<file path="config.mk">
export PLATFORM = asap7
export DESIGN_NAME = reg_write_sequencer
export DESIGN_NICKNAME = d
export VERILOG_FILES = /design/src/rtl/reg_write_sequencer.sv
export SDC_FILE = /design/constraint.sdc
export NUM_CORES = 1
export LEC_CHECK = 0
export BUFFER_PORTS_ARGS = -buffer_cell BUFx2_ASAP7_75t_R
export CAP_MARGIN = 5
export CORE_MARGIN = 1
export CORE_UTILIZATION = 40
export CORNER = TC
export DETAILED_ROUTE_END_ITERATION = 10
export SYNTH_ARGS = -nofsm -noshare
export SYNTH_HDL_FRONTEND = slang
export SYNTH_SLANG_ARGS = --single-unit
</file>
<file path="constraint.sdc">
# times in ps, capacitances in fF
create_clock -name clk -period 265 [get_ports clk]
set_clock_uncertainty 5 [all_clocks]
set_input_delay 26.5 -clock clk [delete_from_list [all_inputs] [get_ports clk]]
set_output_delay 26.5 -clock clk [all_outputs]
set_load 0.5 [all_outputs]
</file>
<file path="src/rtl/reg_write_sequencer.sv">
// Register-file writeback sequencer: turns one request into one or two write cycles.
// Latency: write cycle N+1 after the accepting edge N (POP second write at N+2).
// Backpressure: wb_hold freezes W1/W2 with the write suppressed; wb_req is ignored outside IDLE.
//
// wb_hold is sampled at the clock edge that opens a write cycle. Every output is a
// flop, so the write enable for a cycle is decided at the edge that starts that
// cycle. A cycle that opened with wb_hold=1 performs no write. The FSM stays in
// W1/W2 until a cycle that actually wrote (regwrite_q=1) has elapsed.
module reg_write_sequencer (
  input  logic       clk,
  input  logic       reset,
  input  logic       wb_req,
  input  logic [2:0] wb_kind,
  input  logic       wb_hold,
  output logic [2:0] RegControl,
  output logic [1:0] DataSel,
  output logic       RegWrite,
  output logic       wb_busy,
  output logic       wb_done,
  output logic       wb_err
);

  // Request classes
  localparam logic [2:0] KIND_R    = 3'b000;
  localparam logic [2:0] KIND_I    = 3'b001;
  localparam logic [2:0] KIND_LOAD = 3'b010;
  localparam logic [2:0] KIND_JAL  = 3'b011;
  localparam logic [2:0] KIND_PUSH = 3'b100;
  localparam logic [2:0] KIND_POP  = 3'b101;

  // Destination-mux select codes
  localparam logic [2:0] RC_RT   = 3'b000;
  localparam logic [2:0] RC_RS   = 3'b001;
  localparam logic [2:0] RC_SP   = 3'b010;
  localparam logic [2:0] RC_RA   = 3'b011;
  localparam logic [2:0] RC_RD   = 3'b100;

  // Write-data mux select codes
  localparam logic [1:0] DS_ALU  = 2'b00;
  localparam logic [1:0] DS_MDR  = 2'b01;
  localparam logic [1:0] DS_PC   = 2'b10;

  typedef enum logic [1:0] {
    IDLE = 2'b00,
    W1   = 2'b01,
    W2   = 2'b10,
    ERR  = 2'b11
  } state_t;

  state_t     state_q, state_d;
  logic [2:0] kind_q, kind_d;
  logic [2:0] regctl_q, regctl_d;
  logic [1:0] datasel_q, datasel_d;
  logic       regwrite_q, regwrite_d;
  logic       busy_q, busy_d;
  logic       done_q, done_d;
  logic       err_q, err_d;
  logic       kind_illegal;

  // Kinds 110 and 111 have no writeback meaning.
  assign kind_illegal = wb_kind[2] & wb_kind[1];

  // Next state, captured kind and the registered output values for the coming cycle.
  always_comb begin
    state_d    = state_q;
    kind_d     = kind_q;
    regctl_d   = regctl_q;
    datasel_d  = datasel_q;
    regwrite_d = 1'b0;
    busy_d     = 1'b0;
    done_d     = 1'b0;
    err_d      = 1'b0;

    case (state_q)
      IDLE: begin
        if (wb_req) begin
          kind_d  = wb_kind;
          state_d = kind_illegal ? ERR : W1;
        end
      end
      W1: begin
        // Leave only after a cycle that really wrote; a held cycle repeats.
        if (regwrite_q) begin
          state_d = (kind_q == KIND_POP) ? W2 : IDLE;
        end
      end
      W2: begin
        if (regwrite_q) begin
          state_d = IDLE;
        end
      end
      ERR: begin
        state_d = IDLE;
      end
      default: begin
        state_d = IDLE;
      end
    endcase

    case (state_d)
      W1: begin
        busy_d     = 1'b1;
        regwrite_d = ~wb_hold;
        done_d     = ~wb_hold & (kind_d != KIND_POP);
        case (kind_d)
          KIND_R:    begin regctl_d = RC_RD; datasel_d = DS_ALU; end
          KIND_I:    begin regctl_d = RC_RT; datasel_d = DS_ALU; end
          KIND_LOAD: begin regctl_d = RC_RT; datasel_d = DS_MDR; end
          KIND_JAL:  begin regctl_d = RC_RA; datasel_d = DS_PC;  end
          KIND_PUSH: begin regctl_d = RC_SP; datasel_d = DS_ALU; end
          KIND_POP:  begin regctl_d = RC_RT; datasel_d = DS_MDR; end
          default:   begin regctl_d = regctl_q; datasel_d = datasel_q; end
        endcase
      end
      W2: begin
        // POP stack-pointer update: SP+4 from the ALU.
        busy_d     = 1'b1;
        regwrite_d = ~wb_hold;
        done_d     = ~wb_hold;
        regctl_d   = RC_SP;
        datasel_d  = DS_ALU;
      end
      ERR: begin
        busy_d = 1'b1;
        done_d = 1'b1;
        err_d  = 1'b1;
      end
      default: begin
        // IDLE: mux selects keep their last values, strobes stay low.
        busy_d = 1'b0;
      end
    endcase
  end

  // State, captured kind and all outputs are registered; reset drops any pending write.
  always_ff @(posedge clk or posedge reset) begin
    if (reset) begin
      state_q    <= IDLE;
      kind_q     <= 3'b000;
      regctl_q   <= 3'b000;
      datasel_q  <= 2'b00;
      regwrite_q <= 1'b0;
      busy_q     <= 1'b0;
      done_q     <= 1'b0;
      err_q      <= 1'b0;
    end else begin
      state_q    <= state_d;
      kind_q     <= kind_d;
      regctl_q   <= regctl_d;
      datasel_q  <= datasel_d;
      regwrite_q <= regwrite_d;
      busy_q     <= busy_d;
      done_q     <= done_d;
      err_q      <= err_d;
    end
  end

  // The rs select code exists in the mux but no request class uses it.
  logic unused_rs;
  assign unused_rs = ^RC_RS;

  assign RegControl = regctl_q;
  assign DataSel    = datasel_q;
  assign RegWrite   = regwrite_q;
  assign wb_busy    = busy_q;
  assign wb_done    = done_q;
  assign wb_err     = err_q;

endmodule
</file>
<file path="asap7_excerpts/config.mk">
# From asap7/config.mk (excerpt)
# A value set with ?= is a default, which the design's own settings replace.
export DONT_USE_CELLS          = *x1p*_ASAP7* *xp*_ASAP7*
export DONT_USE_CELLS          += SDF* ICG*
export IO_PLACER_H             ?= M4
export IO_PLACER_V             ?= M5
export MIN_ROUTING_LAYER       ?= M2
export MIN_CLK_ROUTING_LAYER   ?= M4
export MAX_ROUTING_LAYER       ?= M7
</file>
<file path="asap7_excerpts/tech.lef">
# From asap7/lef/asap7_tech_1x_201209.lef (excerpt)
LAYER M1
  TYPE ROUTING ;
  DIRECTION VERTICAL ;
  PITCH 0.036 ;
  WIDTH 0.018 ;
END M1
LAYER M2
  TYPE ROUTING ;
  DIRECTION HORIZONTAL ;
  WIDTH 0.018 ;
  PITCH 0.045 0.036 ;
END M2
LAYER M3
  TYPE ROUTING ;
  DIRECTION VERTICAL ;
  PITCH 0.036 ;
  WIDTH 0.018 ;
END M3
LAYER M4
  TYPE ROUTING ;
  DIRECTION HORIZONTAL ;
  PITCH 0.048 ;
  WIDTH 0.024 ;
END M4
LAYER M5
  TYPE ROUTING ;
  DIRECTION VERTICAL ;
  PITCH 0.048 ;
  WIDTH 0.024 ;
END M5
LAYER M6
  TYPE ROUTING ;
  DIRECTION HORIZONTAL ;
  PITCH 0.064 ;
  WIDTH 0.032 ;
END M6
LAYER M7
  TYPE ROUTING ;
  DIRECTION VERTICAL ;
  PITCH 0.064 ;
  WIDTH 0.032 ;
  TYPE ROUTING ;
  DIRECTION VERTICAL ;
END M7
# From asap7/lef/asap7sc7p5t_28_R_1x_220121a.lef (excerpt)
SITE asap7sc7p5t
  CLASS CORE ;
  SIZE 0.054 BY 0.270 ;
END asap7sc7p5t
</file>
<file path="asap7_excerpts/setRC.tcl">
# From asap7/setRC.tcl (excerpt)
# Resistance in kohm and capacitance in fF, per um of wire. Final timing uses extracted values instead.
set_layer_rc -layer M2 -resistance 4.62311E-02 -capacitance 1.84542E-01
set_layer_rc -layer M3 -resistance 3.63251E-02 -capacitance 1.53955E-01
set_layer_rc -layer M4 -resistance 2.03083E-02 -capacitance 1.89434E-01
set_layer_rc -layer M5 -resistance 1.93005E-02 -capacitance 1.71593E-01
set_layer_rc -layer M6 -resistance 1.18619E-02 -capacitance 1.76146E-01
set_layer_rc -layer M7 -resistance 1.25311E-02 -capacitance 1.47030E-01
set_wire_rc -signal -resistance 3.23151E-02 -capacitance 1.73323E-01
set_wire_rc -clock -resistance 5.13971E-02 -capacitance 1.44549E-01
</file>
<file path="asap7_excerpts/cells.lib">
/* Excerpt of the cell library that the flow read, with its values unchanged. It holds, for a
   selection of cell families, the type with the most instances after synthesis (run 1). Some cells
   of the worst setup path after layout (run 1) are included. Delay tables are given for some arcs
   of that path, cut to the rows and columns near its slews and loads. Further tables are examples,
   with their first few index points only. All files have the units and conditions of the first.
   Everything else is left out. */
/* asap7/lib/NLDM/asap7sc7p5t_INVBUF_RVT_TT_nldm_220122.lib.gz */
library (asap7sc7p5t_INVBUF_RVT_TT_nldm_211120) {
  delay_model : table_lookup;
  capacitive_load_unit (1,ff);
  leakage_power_unit : "1pW";
  time_unit : "1ps";
  voltage_unit : "1V";
  input_threshold_pct_fall : 50;
  input_threshold_pct_rise : 50;
  nom_temperature : 25;
  nom_voltage : 0.7;
  output_threshold_pct_fall : 50;
  output_threshold_pct_rise : 50;
  slew_lower_threshold_pct_fall : 10;
  slew_lower_threshold_pct_rise : 10;
  slew_upper_threshold_pct_fall : 90;
  slew_upper_threshold_pct_rise : 90;
  operating_conditions (PVT_0P7V_25C) {
    process : 1;
    temperature : 25;
    voltage : 0.7;
  }
  lu_table_template (delay_template_7x7_x1) {
    variable_1 : input_net_transition;
    variable_2 : total_output_net_capacitance;
  }
  cell (BUFx3_ASAP7_75t_R) {
    area : 0.08748;
    pin (Y) {
      direction : output;
      function : "A";
      max_capacitance : 92.16;
      timing () {
        related_pin : "A";
        timing_sense : positive_unate;
        timing_type : combinational;
        cell_rise (delay_template_7x7_x1) {
          index_1 ("20, 40");
          index_2 ("5.76, 11.52");
          values ( \
            "26.961, 34.7612", \
            "32.3295, 40.228" \
          );
        }
      }
    }
    pin (A) {
      direction : input;
      capacitance : 0.62959;
    }
  }
  cell (INVx1_ASAP7_75t_R) {
    area : 0.04374;
    leakage_power () {
      value : 51.1588;
    }
    pin (Y) {
      direction : output;
      function : "!A";
      max_capacitance : 46.08;
    }
    pin (A) {
      direction : input;
      capacitance : 0.619928;
    }
  }
}
/* asap7/lib/NLDM/asap7sc7p5t_SEQ_RVT_TT_nldm_220123.lib */
library (asap7sc7p5t_SEQ_RVT_TT_nldm_220123) {
  lu_table_template (delay_template_7x7) {
    variable_1 : input_net_transition;
    variable_2 : total_output_net_capacitance;
  }
  power_lut_template (passive_power_template_7x1) {
    variable_1 : input_transition_time;
  }
  cell (DFFASRHQNx1_ASAP7_75t_R) {
    area : 0.37908;
    leakage_power () {
      value : 288.555;
    }
    pin (QN) {
      direction : output;
      function : "IQN";
      max_capacitance : 46.08;
      timing () {
        related_pin : "CLK";
        timing_sense : non_unate;
        timing_type : rising_edge;
        cell_rise (delay_template_7x7) {
          index_1 ("20, 40, 80");
          index_2 ("0.72, 1.44, 2.88");
          values ( \
            "56.3661, 61.5683, 70.0939", \
            "61.9452, 67.1315, 75.668", \
            "69.8395, 75.034, 83.5705" \
          );
        }
      }
    }
    pin (CLK) {
      direction : input;
      capacitance : 0.462899;
      internal_power () {
        when : "(!D * !RESETN * !SETN * !QN)";
        rise_power (passive_power_template_7x1) {
          index_1 ("5, 10");
          values ( \
            "0.267014, 0.264108" \
          );
        }
      }
    }
    pin (D) {
      direction : input;
      capacitance : 0.561679;
    }
    pin (RESETN) {
      direction : input;
      capacitance : 0.73979;
    }
    pin (SETN) {
      direction : input;
      capacitance : 1.07945;
    }
    ff (IQN,IQNN) {
      clear : "!SETN";
      clocked_on : "CLK";
      next_state : "!D";
      preset : "!RESETN";
    }
  }
}
/* asap7/lib/NLDM/asap7sc7p5t_SIMPLE_RVT_TT_nldm_211120.lib.gz */
library (asap7sc7p5t_SIMPLE_RVT_TT_nldm_211120) {
  lu_table_template (delay_template_7x7_x1) {
    variable_1 : input_net_transition;
    variable_2 : total_output_net_capacitance;
  }
  cell (AND2x2_ASAP7_75t_R) {
    area : 0.08748;
    pin (Y) {
      direction : output;
      function : "(A * B)";
      max_capacitance : 92.16;
      timing () {
        related_pin : "B";
        timing_sense : positive_unate;
        timing_type : combinational;
        cell_rise (delay_template_7x7_x1) {
          index_1 ("5, 10, 20");
          index_2 ("1.44, 2.88");
          values ( \
            "19.3874, 22.9997", \
            "21.042, 24.6474", \
            "24.0901, 27.6689" \
          );
        }
      }
    }
    pin (A) {
      direction : input;
      capacitance : 0.483326;
    }
    pin (B) {
      direction : input;
      capacitance : 0.526322;
    }
  }
  cell (AND3x1_ASAP7_75t_R) {
    area : 0.08748;
    pin (Y) {
      direction : output;
      function : "(A * B * C)";
      max_capacitance : 46.08;
      timing () {
        related_pin : "A";
        timing_sense : positive_unate;
        timing_type : combinational;
        cell_rise (delay_template_7x7_x1) {
          index_1 ("20, 40");
          index_2 ("0.72, 1.44, 2.88");
          values ( \
            "26.0651, 29.7847, 36.242", \
            "30.938, 34.7693, 41.3084" \
          );
        }
      }
    }
    pin (A) {
      direction : input;
      capacitance : 0.589755;
    }
    pin (B) {
      direction : input;
      capacitance : 0.553015;
    }
    pin (C) {
      direction : input;
      capacitance : 0.55229;
    }
  }
  cell (AND4x1_ASAP7_75t_R) {
    area : 0.10206;
    leakage_power () {
      value : 92.1278;
    }
    pin (Y) {
      direction : output;
      function : "(A * B * C * D)";
      max_capacitance : 46.08;
      timing () {
        related_pin : "C";
        timing_sense : positive_unate;
        timing_type : combinational;
        cell_rise (delay_template_7x7_x1) {
          index_1 ("5, 10");
          index_2 ("2.88, 5.76, 11.52");
          values ( \
            "40.2622, 52.5366, 75.6765", \
            "41.2794, 53.57, 76.6978" \
          );
        }
      }
    }
    pin (A) {
      direction : input;
      capacitance : 0.59462;
    }
    pin (B) {
      direction : input;
      capacitance : 0.552521;
    }
    pin (C) {
      direction : input;
      capacitance : 0.549304;
    }
    pin (D) {
      direction : input;
      capacitance : 0.567779;
    }
  }
  cell (OR3x1_ASAP7_75t_R) {
    area : 0.08748;
    pin (Y) {
      direction : output;
      function : "(A) + (B) + (C)";
      max_capacitance : 46.08;
      timing () {
        related_pin : "C";
        timing_sense : positive_unate;
        timing_type : combinational;
        cell_rise (delay_template_7x7_x1) {
          index_1 ("20, 40, 80, 160");
          index_2 ("0.72, 1.44, 2.88");
          values ( \
            "19.1532, 22.2542, 28.1275", \
            "23.645, 26.787, 32.7036", \
            "29.68, 32.863, 38.6719", \
            "37.4762, 40.8174, 46.7366" \
          );
        }
      }
    }
    pin (A) {
      direction : input;
      capacitance : 0.591509;
    }
    pin (B) {
      direction : input;
      capacitance : 0.553062;
    }
    pin (C) {
      direction : input;
      capacitance : 0.553348;
    }
  }
}
</file>
Yosys cells after proc, flatten, opt, wreduce, memory -nomap -nowiden
Index checks and enable logic that the tools add are counted.
Widths: inputs -> output; s select.
{ "op_classes": {"n_reduce_logical": 10, "n_eq_ne": 15, "n_mux": 16, "n_bitwise": 3} }
{ "ops": {"columns": ["op", "n"], "rows": [
  ["$pmux 3 s4", 1],
  ["$mux 2", 5],
  ["$eq 3x3->1 const B", 3],
  ["$reduce_or 3->1", 3],
  ["$eq 2x2->1 const B", 4],
  ["$pmux 2 s4", 1],
  ["$eq 3x2->1 const B", 2],
  ["$mux 3", 2],
  ["$pmux 2 s3", 1],
  ["$pmux 3 s2", 1],
  ["$ne 5x2->1 const B", 1],
  ["$eq 2x1->1 const B", 2],
  ["$ne 4x3->1 const B", 1],
  ["$pmux 2 s2", 1],
  ["$reduce_and 2->1", 2],
  ["$reduce_or 2->1", 2],
  ["$eq 3x1->1 const B", 1],
  ["$logic_not 3->1", 1],
  ["$mux 1", 3],
  ["$ne 3x3->1 const B", 1],
  ["$pmux 1 s3", 1],
  ["$and 1x1->1", 2],
  ["$logic_not 2->1", 1],
  ["$reduce_bool 2->1", 1],
  ["$not 1->1", 1]
]} }
{ "totals": {"reg_bits": 14, "word_cells": 52, "in_bits": 7, "output_inout_bits": 9} }

Depth between registers and ports, before layout
Gate-level depths: netlist (run 1).
{ "logic_depth": {"depth_word": 7, "depth_mapped": 7, "depth_no_buf": 6} }

Worst setup path after synthesis (run 1)
OpenSTA, ideal clock, no wires.
{ "synth_timing": {"kind": "reg2reg", "from": "register state_q[0]", "to": "register regwrite_q, in the netlist RegWrite", "arrival_time_ps": 222.5, "required_time_ps": 239.9, "period_less_slack_ps": 247.6, "setup_ps": 20.1, "setup_slack_ps": 17.4, "stages_incl_launch_ff": 7, "path_buffers": 1, "path_cell_list": "DFFASRHQNx1 -> BUFx6f -> OR2x2 -> OR5x1 -> OAI21x1 -> OR2x6 -> AND3x2"} }
{ "synth_between": {"elab_chain_cells": 5, "elab_cells_between_ends": 12, "classes_between": "5 x eq/ne; 5 x mux; 2 x reduce/logical"} }
{ "synth_rtl": {"columns": ["element", "line", "source"], "rows": [
  ["from (decl)", "50", "state_t state_q, state_d;"],
  ["from (signal assigned)", "147", "state_q <= state_d;"],
  ["$eq 2x2->1 (tied with other cells)", "74", "case (state_q)"],
  ["$pmux 2 s4 *", "74", null],
  ["$eq 2x2->1 / $eq 2x1->1 (equally long branches)", "100", "case (state_d)"],
  ["$reduce_or 2->1 (no line) *", null, null],
  ["$mux 1 *", null, null],
  ["named net regwrite_d", "54", "logic regwrite_q, regwrite_d;"],
  ["to (signal assigned)", "151", "regwrite_q <= regwrite_d;"],
  ["to (decl)", "54", null]
]} }
Mark *: on every way through the listed nets, which the timed path passes. The rest lies on a longest branch.
A chain may end at the register's enable or synchronous reset.

Worst setup path in the final report (run 1)
{ "layout_timing": {"from": "register state_q[0]", "to": "register regctl_q[1], in the netlist RegControl[1]"} }
{ "layout_between": {"elab_chain_cells": 6, "elab_cells_between_ends": 23, "classes_between": "11 x eq/ne; 7 x mux; 5 x reduce/logical"} }
{ "layout_rtl": {"columns": ["element", "line", "source"], "rows": [
  ["$logic_not 2->1", "74", null],
  ["$mux 3", "74", null],
  ["$eq 3x3->1 (tied with other cells)", "105", "case (kind_d)"],
  ["$reduce_or 3->1 (no line)", null, null],
  ["$pmux 3 s4 / $ne 5x2->1 (equally long branches)", null, null],
  ["$pmux 3 s2 / $reduce_and 2->1 (equally long branches)", null, null],
  ["to (signal assigned)", "149", "regctl_q <= regctl_d;"],
  ["to (decl)", "52", "logic [2:0] regctl_q, regctl_d;"]
]} }
Several ways; a longest one is shown, not always the timed one.

Cells and area after synthesis (run 1), for the excerpt's cell types
{ "synth_cells_by_type": {"columns": ["cell", "n", "total_area_um2"], "rows": [
  ["INVx1", 16, 0.700],
  ["DFFASRHQNx1", 13, 4.928],
  ["AND4x1", 5, 0.510],
  ["AND2x2", 3, 0.262],
  ["OR3x1", 3, 0.262],
  ["AND3x1", 2, 0.175],
  ["BUFx3", 1, 0.087],
  ["types not in the excerpt (17)", 32, 3.426],
  ["total", 75, 10.352]
]} }

Cell delays on the worst setup path of the routed design (run 1)
With extracted wires. A load is pins plus wire; the timer also models wire resistance, so a delay can differ from the table's value at that load.
{ "layout_path_start": {"kind": "reg2reg", "launch_clk_at_ps": 41.4} }
{ "layout_arcs": {"columns": ["cell", "arc", "edges", "wire_delay_in_ps", "in_slew_ps", "fanout", "output_load_fF", "cell_delay_ps"], "rows": [
  ["DFFASRHQNx1", "CLK to QN", "rise to rise", 0.0, 24.1, 2, 1.32, 61.8],
  ["BUFx3", "A to Y", "rise to rise", 0.1, 24.9, 8, 7.20, 30.1],
  ["AND3x1", "A to Y", "rise to rise", 0.3, 26.0, 2, 1.91, 33.3],
  ["OR3x1", "C to Y", "rise to rise", 0.1, 23.9, 1, 0.60, 19.5],
  ["AND4x1", "C to Y", "rise to rise", 0.0, 9.0, 4, 3.78, 44.6],
  ["OR3x1", "C to Y", "rise to rise", 0.3, 41.9, 1, 0.54, 23.2],
  ["AND2x2", "B to Y", "rise to rise", 0.0, 9.0, 1, 0.66, 18.7]
]} }
{ "layout_capture": {"arrival_time_ps": 273.5, "required_time_ps": 285.7, "setup_slack_ps": 12.2} }

==> results.md, run 1 <==
- The end of the worst register-to-register path is RegControl[1].
- For this run, the total global-route usage over all layers was measured as 4.64%.
- From left edge to right edge, the die measures 7.09 µm.
- The detailed-route wire length per cell is 1.20 µm.
- In this run the worst path has a maximum fanout of 8.
- The worst setup path is captured at a flop.
- The number of standard cells after synthesis is 75.
- The mapped netlist covers 10.4 µm².
- The proportion of power drawn by the clock network is 10.9%.
- The total power density per cell area is 23800 nW/µm².
- Data on the critical path arrives at its endpoint at 274 ps.
- The class of the worst hold path is in2async.
- The nature of the critical path startpoint is a flop.
- Entering global routing, the biggest net connects 14 pins.
- The final hold violation count is 0.
- The layout-stage area growth over the synthesis result is 28.3%.
- The count of endpoints failing setup in the final report is 0.
- The clock root buffer is BUFx2_ASAP7_75t_R.
- For this design the total switching power over the nets is 0.122 mW.
- The number of DRC markers in iteration 0 is 17.
- Dividing the detail-routed via count by the number of cells gives 5.10.
- The final period utilization is 95.4%.
- Setup repair after global routing left no endpoint under its margin.
- The internal cell power is 0.194 mW.
- Across the VDD grid, the largest voltage drop is 9.00 mV.
- The area of all placed cells without fillers is 13.3 µm².
- The via count of the first global-routing pass is 714.
- The detailed-routing iteration count for the pre-antenna-repair pass is 2.
- The final layout contains 115 nets.
- For this run, the leading register cell type out of synthesis is DFFASRHQNx1_ASAP7_75t_R.
- The count of final max-slew check failures is 0.
- The post-CTS clock slew at the launch and capture registers of the worst setup and hold paths is 24 ps.
- After synthesis, flip-flops and latches occupy 47.6% of the total area.
- The flow ran to the end, and the final reports show no timing, DRC or antenna violations.
- The post-cts sizing count is 0.
- The fraction of layout instances using a drive strength above 1 is 33.6%.
- The critical path is of the reg2reg type.
- For this run, asynchronously set or reset flops after synthesis account for 100%.
- The core region area is 24.4 µm².
- Combinational cells account for 56.7% of the total power.
- The clock drives 13 sinks.
- The reported max-cap violation count is 0.
- The number of register bits inferred by synthesis is 13.
- The reg-to-reg critical path startpoint is state_q[0].
- The required time reported for the critical path endpoint is 286 ps.
- Setup slack on the worst reg-to-reg path comes out at 12 ps.
- The measured slew at the worst slew-check pin is 111 ps.
- Derived from the worst setup path, the maximum achievable clock frequency is 3.96 GHz.
- Clock latency on the worst-skew pair, taken at its later pin, is 41 ps.
- The number of buffers inserted by port buffering is 15.
- The switching share of power is 38.5%.
- In this run the vertical extent of the chip is 7.09 µm.
- The remaining global-route overflow is 0.
- The die covers 50.2 µm².
- The wire length of the first global-routing pass is 291 µm.
- The deepest level of the CTS H-tree is 1.
- The register share of total power is 32.5%.
- The post-synthesis cell type count is 24.
- The number of I/O pins is 16.
- In this run the static leakage power is 8.44 nW.
- The count of nets left with antenna violations after detail routing is 0.
- The total routed wirelength is 171 µm.
- Averaged over all synthesized cells, the footprint is 0.138 µm².
- The worst slew slack as a fraction of its limit is 65.4%.
- The CTS tree is built.
- For the worst flop-to-flop path, the logic depth is 6.
- The number of remaining DRC errors is 0.
- Counting the buffers created by CTS gives 3.
- The routed via count is 730.
- The starting utilization of the core area is 42.4%.
- The setup TNS after final layout is 0 ps.
- The time the worst path needs with I/O delays and setup is 253 ps.
- The number of diodes added for antenna fixing is 0.
- The number of standard-cell rows in the floorplan is 18.
- The total of warnings raised by yosys is 1.
- At the end of routability-driven placement, the weighted congestion stood at 0.469.
- The maximum buffer depth of the clock tree is 2.
- The wire-length estimate of the detail-placed layout is 139 µm.
- In this run the cell area measured after placement is 12.9 µm².
[synthesized netlist by cell type, types with 2 or more instances]
| cell | count | area (µm²) |
|---|---|---|
| AND4x1_ASAP7_75t_R | 5 | 0.510 |
| OA21x2_ASAP7_75t_R | 3 | 0.306 |
| NAND2x1_ASAP7_75t_R | 3 | 0.262 |
| AOI21x1_ASAP7_75t_R | 2 | 0.233 |
| NAND3x1_ASAP7_75t_R | 2 | 0.321 |
| BUFx6f_ASAP7_75t_R | 2 | 0.292 |
| DFFASRHQNx1_ASAP7_75t_R | 13 | 4.93 |
| AO21x1_ASAP7_75t_R | 3 | 0.262 |
| INVx1_ASAP7_75t_R | 16 | 0.700 |
| OR3x1_ASAP7_75t_R | 3 | 0.262 |
| AND2x2_ASAP7_75t_R | 3 | 0.262 |
| AND3x1_ASAP7_75t_R | 2 | 0.175 |
| NOR2x1_ASAP7_75t_R | 4 | 0.350 |
| OAI21x1_ASAP7_75t_R | 4 | 0.467 |
[critical path, stage by stage (launching register included)]
cell and delay [ps]:
DFFASRHQNx1_ASAP7_75t_R 62, BUFx3_ASAP7_75t_R 30, AND3x1_ASAP7_75t_R 33, OR3x1_ASAP7_75t_R 20, AND4x1_ASAP7_75t_R 45, OR3x1_ASAP7_75t_R 23, AND2x2_ASAP7_75t_R 19
[state kept, by name, indices dropped and copies added, names as in the netlist]
name	cells
kind_q	3
DataSel	1
RegControl	3
state_q	2
RegWrite	1
wb_done	1
wb_busy	1
wb_err	1
[power groups by stage]
stage                     clock [mW]  sequential, mW  combinational, mW
after global routing          0.0373           0.104              0.188
after global placement             0           0.104              0.178
after floorplan                    0           0.101              0.156
after detailed placement           0           0.104              0.179
final                         0.0342           0.102              0.179
after CTS                     0.0349           0.103              0.180
[worst max path at each step]
stage	from	to	slack (ps)	depth (start not counted)
final	state_q[0]	RegControl[1]	12	6
after global routing	state_q[0]	RegControl[1]	5	6
after floorplan	state_q[0]	RegWrite	17	6
after detailed placement	state_q[0]	RegControl[1]	17	6
after CTS	state_q[0]	RegControl[1]	11	6
after global placement	state_q[0]	RegControl[1]	16	6
[cell usage in the layout (no fill, tap or decap)]
cell type / synthesis / final
AND2x2_ASAP7_75t_R: 3 / 3
AND2x4_ASAP7_75t_R: 1 / 1
AND3x1_ASAP7_75t_R: 2 / 2
AND3x2_ASAP7_75t_R: 1 / 1
AND4x1_ASAP7_75t_R: 5 / 5
AO21x1_ASAP7_75t_R: 3 / 3
AOI21x1_ASAP7_75t_R: 2 / 2
BUFx2_ASAP7_75t_R: 1 / 20
BUFx3_ASAP7_75t_R: 1 / 4
DFFASRHQNx1_ASAP7_75t_R: 13 / 13
INVx1_ASAP7_75t_R: 16 / 16
INVx3_ASAP7_75t_R: 1 / 1
NAND2x1_ASAP7_75t_R: 3 / 3
NAND3x1_ASAP7_75t_R: 2 / 2
NOR2x1_ASAP7_75t_R: 4 / 4
OA211x2_ASAP7_75t_R: 1 / 1
OA21x2_ASAP7_75t_R: 3 / 3
OAI21x1_ASAP7_75t_R: 4 / 4
OR2x2_ASAP7_75t_R: 1 / 1
OR2x6_ASAP7_75t_R: 1 / 1
OR3x1_ASAP7_75t_R: 3 / 3
OR5x1_ASAP7_75t_R: 1 / 1
TIEHIx1_ASAP7_75t_R: 1 / 13
[final cells by class]
| cell class | instances | area (µm²) |
|---|---|---|
| fill | 129 | 11.1 |
| tap | 36 | 1.05 |
| clock buffer | 4 | 0.292 |
| timing repair buffer | 20 | 1.52 |
| inverter | 17 | 0.773 |
| multi-input combinational | 40 | 4.16 |
| sequential | 13 | 4.93 |
| tie | 13 | 0.569 |
[per-stage QoR]
| stage | utilization [%] | setup slack (ps) | hold slack, ps | total power [mW] | std cells |
|---|---|---|---|---|---|
| after floorplan | - | 17.4 | 27.1 | 0.258 | 87 |
| after global placement | 52.9 | 16.1 | 49.4 | 0.283 | 138 |
| after detailed placement | 52.9 | 16.8 | 49.1 | 0.283 | 138 |
| after CTS | 54.4 | 11.2 | 1.02 | 0.317 | 143 |
| after global routing | 54.4 | 5.00 | 1.99 | 0.329 | 143 |
| final | 54.4 | 12.2 | 0.792 | 0.316 | 143 |
[what timing repair did]
action,4_1_cts,5_1_grt
hold buffers,1,0
hold endpoints to repair,1,0
setup buffers,0,0
[kinds of logic after synthesis]
family	share of synthesized area [%]
other cells	0.423
compound gates	13.4
buf+inv	11.8
flops	47.6
simple gates	26.8
[routing by layer]
metal | global-route usage [%] | wire, µm
M3 | 9.18 | 85
M5 | 2.22 | 9
M7 | 0 | 0
M4 | 2.09 | 12
M6 | 0 | 0
M2 | 9.33 | 63
Power figures use the tool's default switching activity.
==> run 2, diff against run 1 <==
--- a/config.mk
+++ b/config.mk
@@ -12,4 +12,6 @@
 export CORNER = TC
 export DETAILED_ROUTE_END_ITERATION = 10
+export PLACE_DENSITY = 0.73
+export SETUP_SLACK_MARGIN = 50.0
 export SYNTH_ARGS = -nofsm -noshare
 export SYNTH_HDL_FRONTEND = slang
--- a/constraint.sdc
+++ b/constraint.sdc
@@ -4,3 +4,3 @@
 set_input_delay 26.5 -clock clk [delete_from_list [all_inputs] [get_ports clk]]
 set_output_delay 26.5 -clock clk [all_outputs]
-set_load 0.5 [all_outputs]
+set_load 2 [all_outputs]
==> run 2 against run 1 <==
Against the previous run:
- the flow now finishes with violations (hold timing)
- sequential share of layout area decreased by 2.4 points
- clock power about the same
- worst hold slack got worse by 1.2 ps
- critical path depth increased by 1
- sequential power about the same
- utilization increased by 3.7 points
- fmax increased by 5.6%
==> results.md, run 2 (synthesis gave the netlist of run 1 again) <==
- The run finished, with violations left.
- The checks that failed: hold timing.
- The number of buffers added by the clock tree synthesis step is 3.
- The final route contains 753 vias.
- The count of cells along the worst register-to-register path is 7.
- Across all register-to-register paths, the minimum setup slack is 26 ps.
- The endpoint identified for the worst register-to-register timing path is DataSel[0].
- Final hold analysis gives a worst-case slack of -0.368 ps.
- Once placement completed, the tool counted placed cells totaling 137.
- In this run the number of H-tree levels came out at 1.
- The reg-to-reg critical path startpoint is state_q[0].
- The count of endpoints failing setup in the final report is 0.
- In this run, the combinational gates consume 62.3% of the power.
- The count of nets left with antenna violations after detail routing is 0.
- Summed over all nets, the switching power comes to 0.141 mW.
- The clock root buffer is BUFx2_ASAP7_75t_R.
- The detailed-route wire length per cell is 1.18 µm.
- In the global route stage, overall resource usage came out at 4.76%.
- The number of buffers added to fix hold violations after cts is 0.
- The maximum net fanout on the critical path is 6.
- After floorplanning, the core was sized to cover 24.4 µm².
- Across the run, the number of max-cap violations was 0.
- STA classifies the critical path endpoint as a flop.
- The peak supply drop is 8.90 mV.
- Row generation in the floorplan step produced 18 rows.
- The area enclosed by the die boundary is 50.2 µm².
- The count of non-filler cells in the finished layout is 147.
- The total power density per cell area is 25300 nW/µm².
- The static power due to leakage is 9.74 nW.
- The vertical die dimension is 7.09 µm.
- Entering global routing, the biggest net connects 14 pins.
- The HPWL after detailed placement is 136 µm.
- The destination of the critical timing path is DataSel[0].
- In the detailed route, the total length drawn on M4 is 11 µm.
- The first TritonRoute pass finished after 2 iterations.
- The multi-input gate area in the final layout is 4.55 µm².
- For the worst setup path, the data arrival time is 271 ps.
- In the layout the commonest cells are BUFx2_ASAP7_75t_R (19), INVx1_ASAP7_75t_R (16), DFFASRHQNx1_ASAP7_75t_R (13), TIEHIx1_ASAP7_75t_R (13), BUFx3_ASAP7_75t_R (6).
- The count of filler cells inserted in the layout is 142.
- The final hold violation count is 5.
- After detailed routing, the number of remaining DRC violations is 0.
- The routed wire length on M3 is 93 µm.
- Summing all flip-flop and latch instances after layout gives 4.93 µm².
- The number of DRC markers in iteration 0 is 16.
- The via count of the first global-routing pass is 759.
- The floorplan die width is 7.09 µm.
- The wire length of the first global-routing pass is 307 µm.
- The detailed router put a total of 56 µm of wire on M2.
- The last weighted congestion value of the routability-driven placer is 0.463.
- The final critical path takes up 90.3% of the cycle.
- The leading cell type in the layout, fill and taps excluded is BUFx2_ASAP7_75t_R.
- The time the worst path needs with I/O delays and setup is 239 ps.
- The count of final max-slew check failures is 0.
- The uppermost signal routing layer after detailed routing is M5.
- For the pin with the worst max-slew slack, the measured transition is 105 ps.
- TritonCTS built the clock tree.
- Once the floorplan was initialized, standard cells occupied 42.4% of the core.
- For this run, the share of the core covered by cells in the final layout is 58.1%.
- Measured against its own limit, the worst slew margin works out to 67.1%.
- The post-CTS clock slew at the launch and capture registers of the worst setup and hold paths is 24 ps.
- The number of I/O pins is 16.
- The proportion of power drawn by the clock network is 9.5%.
- The required time reported for the critical path endpoint is 297 ps.
- The nature of the critical path startpoint is a flop.
- The maximum achievable frequency is 4.18 GHz.
- Summed over all layers, the global routing overflow is 0.
- In this run the worst hold path is classified as in2async.
- The clock passes through at most 2 buffers.
- The area growth from synthesis to layout is 37.0%.
- The kind of critical path is reg2reg.
- Setup repair after global routing could not meet its margin everywhere.
- The total routed wirelength is 174 µm.
- The number of buffers inserted by port buffering is 15.
- After the last flow step, the layout net total stands at 119.
- Adding up every negative setup slack in the final design gives 0 ps.
- The source-to-sink clock delay at the later pin of the worst-skew pair is 41 ps.
- The number of diodes added for antenna fixing is 0.
- In the routed layout, each cell is associated on average with a via count of 5.12.
- The switching share of power is 39.2%.
- CTS saw 13 sinks.
- The fraction of layout instances using a drive strength above 1 is 40.5%.
- The register share of total power is 28.3%.
- The internal cell power is 0.218 mW.
- The start point of the critical path is state_q[0].
run 2: metal layers:
metal	vias up	GRT usage [%]
M1	295	-
M2	404	8.80
M3	38	10.5
M4	16	1.75
M5	0	2.05
M6	0	0
M7	-	0
run 2: how the worst min path moves through the flow:
stage	start	endpoint	slack [ps]	cells past startpoint
detailed placement	reset	wb_done	50	2
floorplan	reset	DataSel[0]	27	1
finish	reset	wb_done	-0.4	2
global route	wb_hold	RegWrite	0.01	3
CTS	reset	RegControl[1]	0.8	2
global placement	reset	wb_done	49	2
run 2: per-stage QoR:
step	total power [mW]	setup slack [ps]	instance area [µm²]	hold WS (ps)
3_5_place_dp	0.295	18.9	13.0	50.3
3_3_place_gp	0.293	20.7	13.0	48.5
2_1_floorplan	0.270	19.0	10.9	27.1
4_1_cts	0.352	26.9	14.0	0.839
6_report	0.358	25.6	14.2	-0.368
5_1_grt	0.372	18.9	14.2	0.0106
run 2: worst max-delay path, stage by stage (launching register included):
cell and delay [ps]:
DFFASRHQNx1_ASAP7_75t_R 66, BUFx6f_ASAP7_75t_R 25, AND4x1_ASAP7_75t_R 32, AOI21x1_ASAP7_75t_R 20, INVx3_ASAP7_75t_R 18, AND2x4_ASAP7_75t_R 22, OAI21x1_ASAP7_75t_R 9, OA211x2_ASAP7_75t_R 38
run 2: cell type report:
cell class / instances / area share (%)
sequential: 13 / 34.7
multi-input combinational: 40 / 32.1
timing repair buffer: 24 / 14.3
tap: 36 / 7.40
inverter: 17 / 5.45
tie: 13 / 4.01
clock buffer: 4 / 2.06
run 2: power by group through the flow:
stage	Sequential, mW	Clock, mW	Combinational, mW
global placement	0.103	0	0.191
finish	0.101	0.0339	0.223
CTS	0.101	0.0340	0.216
global route	0.103	0.0361	0.233
detailed placement	0.103	0	0.192
floorplan	0.101	0	0.168
run 2: repair_timing:
| action | 4_1_cts | 5_1_grt |
|---|---|---|
| setup buffers | 4 | 2 |
| hold endpoints to repair | 0 | 0 |
| pin swaps | 8 | 4 |
| gates resized for setup | 6 | 0 |
| endpoints found under the setup margin | 6 | 8 |
==> run 3, diff against run 2 <==
Settings changed: MAX_ROUTING_LAYER set to M5, RECOVER_POWER set to 25.
==> run 3 against run 2 <==
Against the previous run:
- the flow now finishes without violations
- clock power down 1%
- critical endpoint is now RegControl[1]
- non-clock buffer count unchanged
- flip-flop and latch count did not move
- largest cell class unchanged
- highest routed layer unchanged
- global-route usage up 1.3 points
- cell count unchanged
- critical path depth is 1 lower
- sequential power hardly changed
- routed wire length shrank 4.6%
==> results.md, run 3 (synthesis gave the netlist of run 1 again) <==
- The static power due to leakage is 9.55 nW.
- The routing layer with the top usage in global route is M3.
- The final core utilization is 57.5%.
- At the end of routability-driven placement, the weighted congestion stood at 0.487.
- The detailed-route wire length per cell is 1.13 µm.
- Cells with a size suffix above 1 make up 39.6% of the layout.
- In the global route stage, M3 resource usage came out at 10.1%.
- The final hold violation count came to 0.
- Once routing completed, OpenROAD measured the worst setup slack at 25.4 ps.
- Setup violations remaining at the end of the flow were counted as 0.
- The core region area is 24.4 µm².
- The class of the worst hold path is in2async.
- The die is 7.09 µm tall.
- The number of buffers inserted by port buffering is 15.
- The worst register-to-register path begins at state_q[0].
- Entering global routing, the biggest net connects 14 pins.
- The delay contributed by the slowest stage of the critical path is 68 ps.
- The worst register-to-register path ends at RegControl[1].
- The kind of critical path is reg2reg.
- The nature of the critical path startpoint is a flop.
- After filler insertion, the fill cell instance count of the layout stands at 135.
- The maximum achievable frequency is 4.17 GHz.
- Row generation in the floorplan step produced 18 rows.
- The worst hold slack after final layout is 0.129 ps.
- The post-CTS clock slew at the launch and capture registers of the worst setup and hold paths is 23 ps.
- The routing usage on M2 is 8.18%.
- Summed over all nets, the half-perimeter wirelength after detailed placement is 132 µm.
- The remaining global-route overflow is 0.
- The aggregate global-route resource usage is 6.03%.
- Summed over all layers, the routed wires come to 166 µm.
- The clock passes through at most 2 buffers.
- The number of diodes added for antenna fixing is 0.
- The maximum net fanout on the critical path is 7.
- In this run the cell area measured after placement is 13.0 µm².
- In this run the horizontal extent of the chip is 7.09 µm.
- TritonCTS built the clock tree.
- After clock tree synthesis, the flow added hold-fix buffers numbering 0.
- Walking the worst path, the cells encountered are BUFx6f -> AND3x4 -> NAND3x1 -> AND4x2 -> OR3x1 -> AND2x2.
- The cell type of the slowest stage on the worst timing path is DFFASRHQNx1_ASAP7_75t_R.
- The measured slew at the worst slew-check pin is 106 ps.
- STA classifies the critical path endpoint as a flop.
- At the worst endpoint, the arrival time is 260 ps.
- The setup TNS after final layout is 0 ps.
- From synthesis to final layout, the design area changed by 35.5%.
- The worst slew slack as a fraction of its limit is 66.8%.
- In this run the number of H-tree levels came out at 1.
- The number of remaining DRC errors is 0.
- The destination of the critical timing path is RegControl[1].
- The count of final max-slew check failures is 0.
- The library cell used most frequently in the layout, excluding fill and tap cells, is BUFx2_ASAP7_75t_R.
- The routed length on M2 is 58 µm.
- The clock reaches the later pin of the worst-skew pair after 41 ps.
- The detailed router finished its first iteration with 4 violations.
- Global routing consumed, on the M4 layer, 1.84% of the routing resources.
- In this run, CTS created clock tree buffers numbering 3.
- Once the floorplan was initialized, standard cells occupied 42.4% of the core.
- In the detailed route, the total length drawn on M4 is 8 µm.
- The detailed-routing iteration count for the pre-antenna-repair pass is 2.
- The count of non-filler cells in the finished layout is 147.
- The via count of the first global-routing pass is 745.
- The run finished with clean final reports.
- CTS saw 13 sinks.
- The post-route total power is 0.355 mW.
- The routed wire length on M3 is 87 µm.
- Using the TritonRoute via totals, the vias-per-cell ratio works out to 4.97.
- The required time reported for the critical path endpoint is 285 ps.
- Leaving out fill and tap cells, the most frequent cells in the layout are BUFx2_ASAP7_75t_R (19), INVx1_ASAP7_75t_R (16), DFFASRHQNx1_ASAP7_75t_R (13), TIEHIx1_ASAP7_75t_R (13), BUFx3_ASAP7_75t_R (7).
- The count of cells along the worst register-to-register path is 6.
- The area of all placed cells without fillers is 14.0 µm².
- The worst setup slack for register-to-register paths is 25 ps.
- The reported max-cap violation count is 0.
- The net count of the finished layout is 119.
- The worst-case IR drop observed on VDD is 10.5 mV.
- The die covers 50.2 µm².
- Setup repair after global routing could not meet its margin everywhere.
- The routed via count is 730.
- OpenSTA, run right after detailed placement, puts the worst setup slack at 19.4 ps.
- For this design the top-level I/O count stands at 16.
- Once placement completed, the tool counted placed cells totaling 137.
- The first global-routing pass estimated 299 µm of wire.
- Power spread over the standard cell area amounts to 25300 nW/µm².
- In this run the worst setup path begins at state_q[0].
- Once detail routing completed, the nets flagged for antenna violations numbered 0.
- The worst path uses 90.4% of the clock period.
- The worst path needs 240 ps of the cycle, external delays included.
- The clock root buffer is BUFx2_ASAP7_75t_R.
-- run 3: how the worst min path moves through the flow --
stage                            end  slack [ps]  cells past startpoint
after detailed placement  DataSel[0]          50                      2
after global routing        RegWrite         0.5                      3
after CTS                     wb_err         0.6                      2
final                         wb_err         0.1                      2
after global placement       wb_done          49                      2
after floorplan           DataSel[0]          27                      1
-- run 3: where the power goes --
part / internal (mW) / switching, mW
clock network: 0.0153 / 0.0181
registers: 0.0890 / 0.0120
logic: 0.113 / 0.107
total: 0.217 / 0.137
-- run 3: per-layer routing --
layer	vias up	share of wire, %
M1	296	-
M2	391	35
M3	29	52
M4	14	4.8
M5	0	7.2
M6	0	0
M7	-	0
-- run 3: layout make-up --
type,instances,area (µm²),area share (%)
clock buffer,4,0.292,2.08
inverter,17,0.773,5.51
multi-input combinational,40,4.42,31.5
sequential,13,4.93,35.1
tap,36,1.05,7.48
tie,13,0.569,4.05
timing repair buffer,24,2.00,14.2
-- run 3: what timing repair did --
| action | in CTS | in global routing |
|---|---|---|
| setup endpoints to repair | 6 | 6 |
| cloned | 0 | 0 |
| resized for setup | 4 | 0 |
| setup buffers | 6 | 0 |
| pin swaps | 6 | 5 |
-- run 3: worst max-delay path, delay by kind of cell, from the launching register on --
kind          cells  cell delay [ps]
simple gates      5              122
flops             1               68
buf+inv           1               27
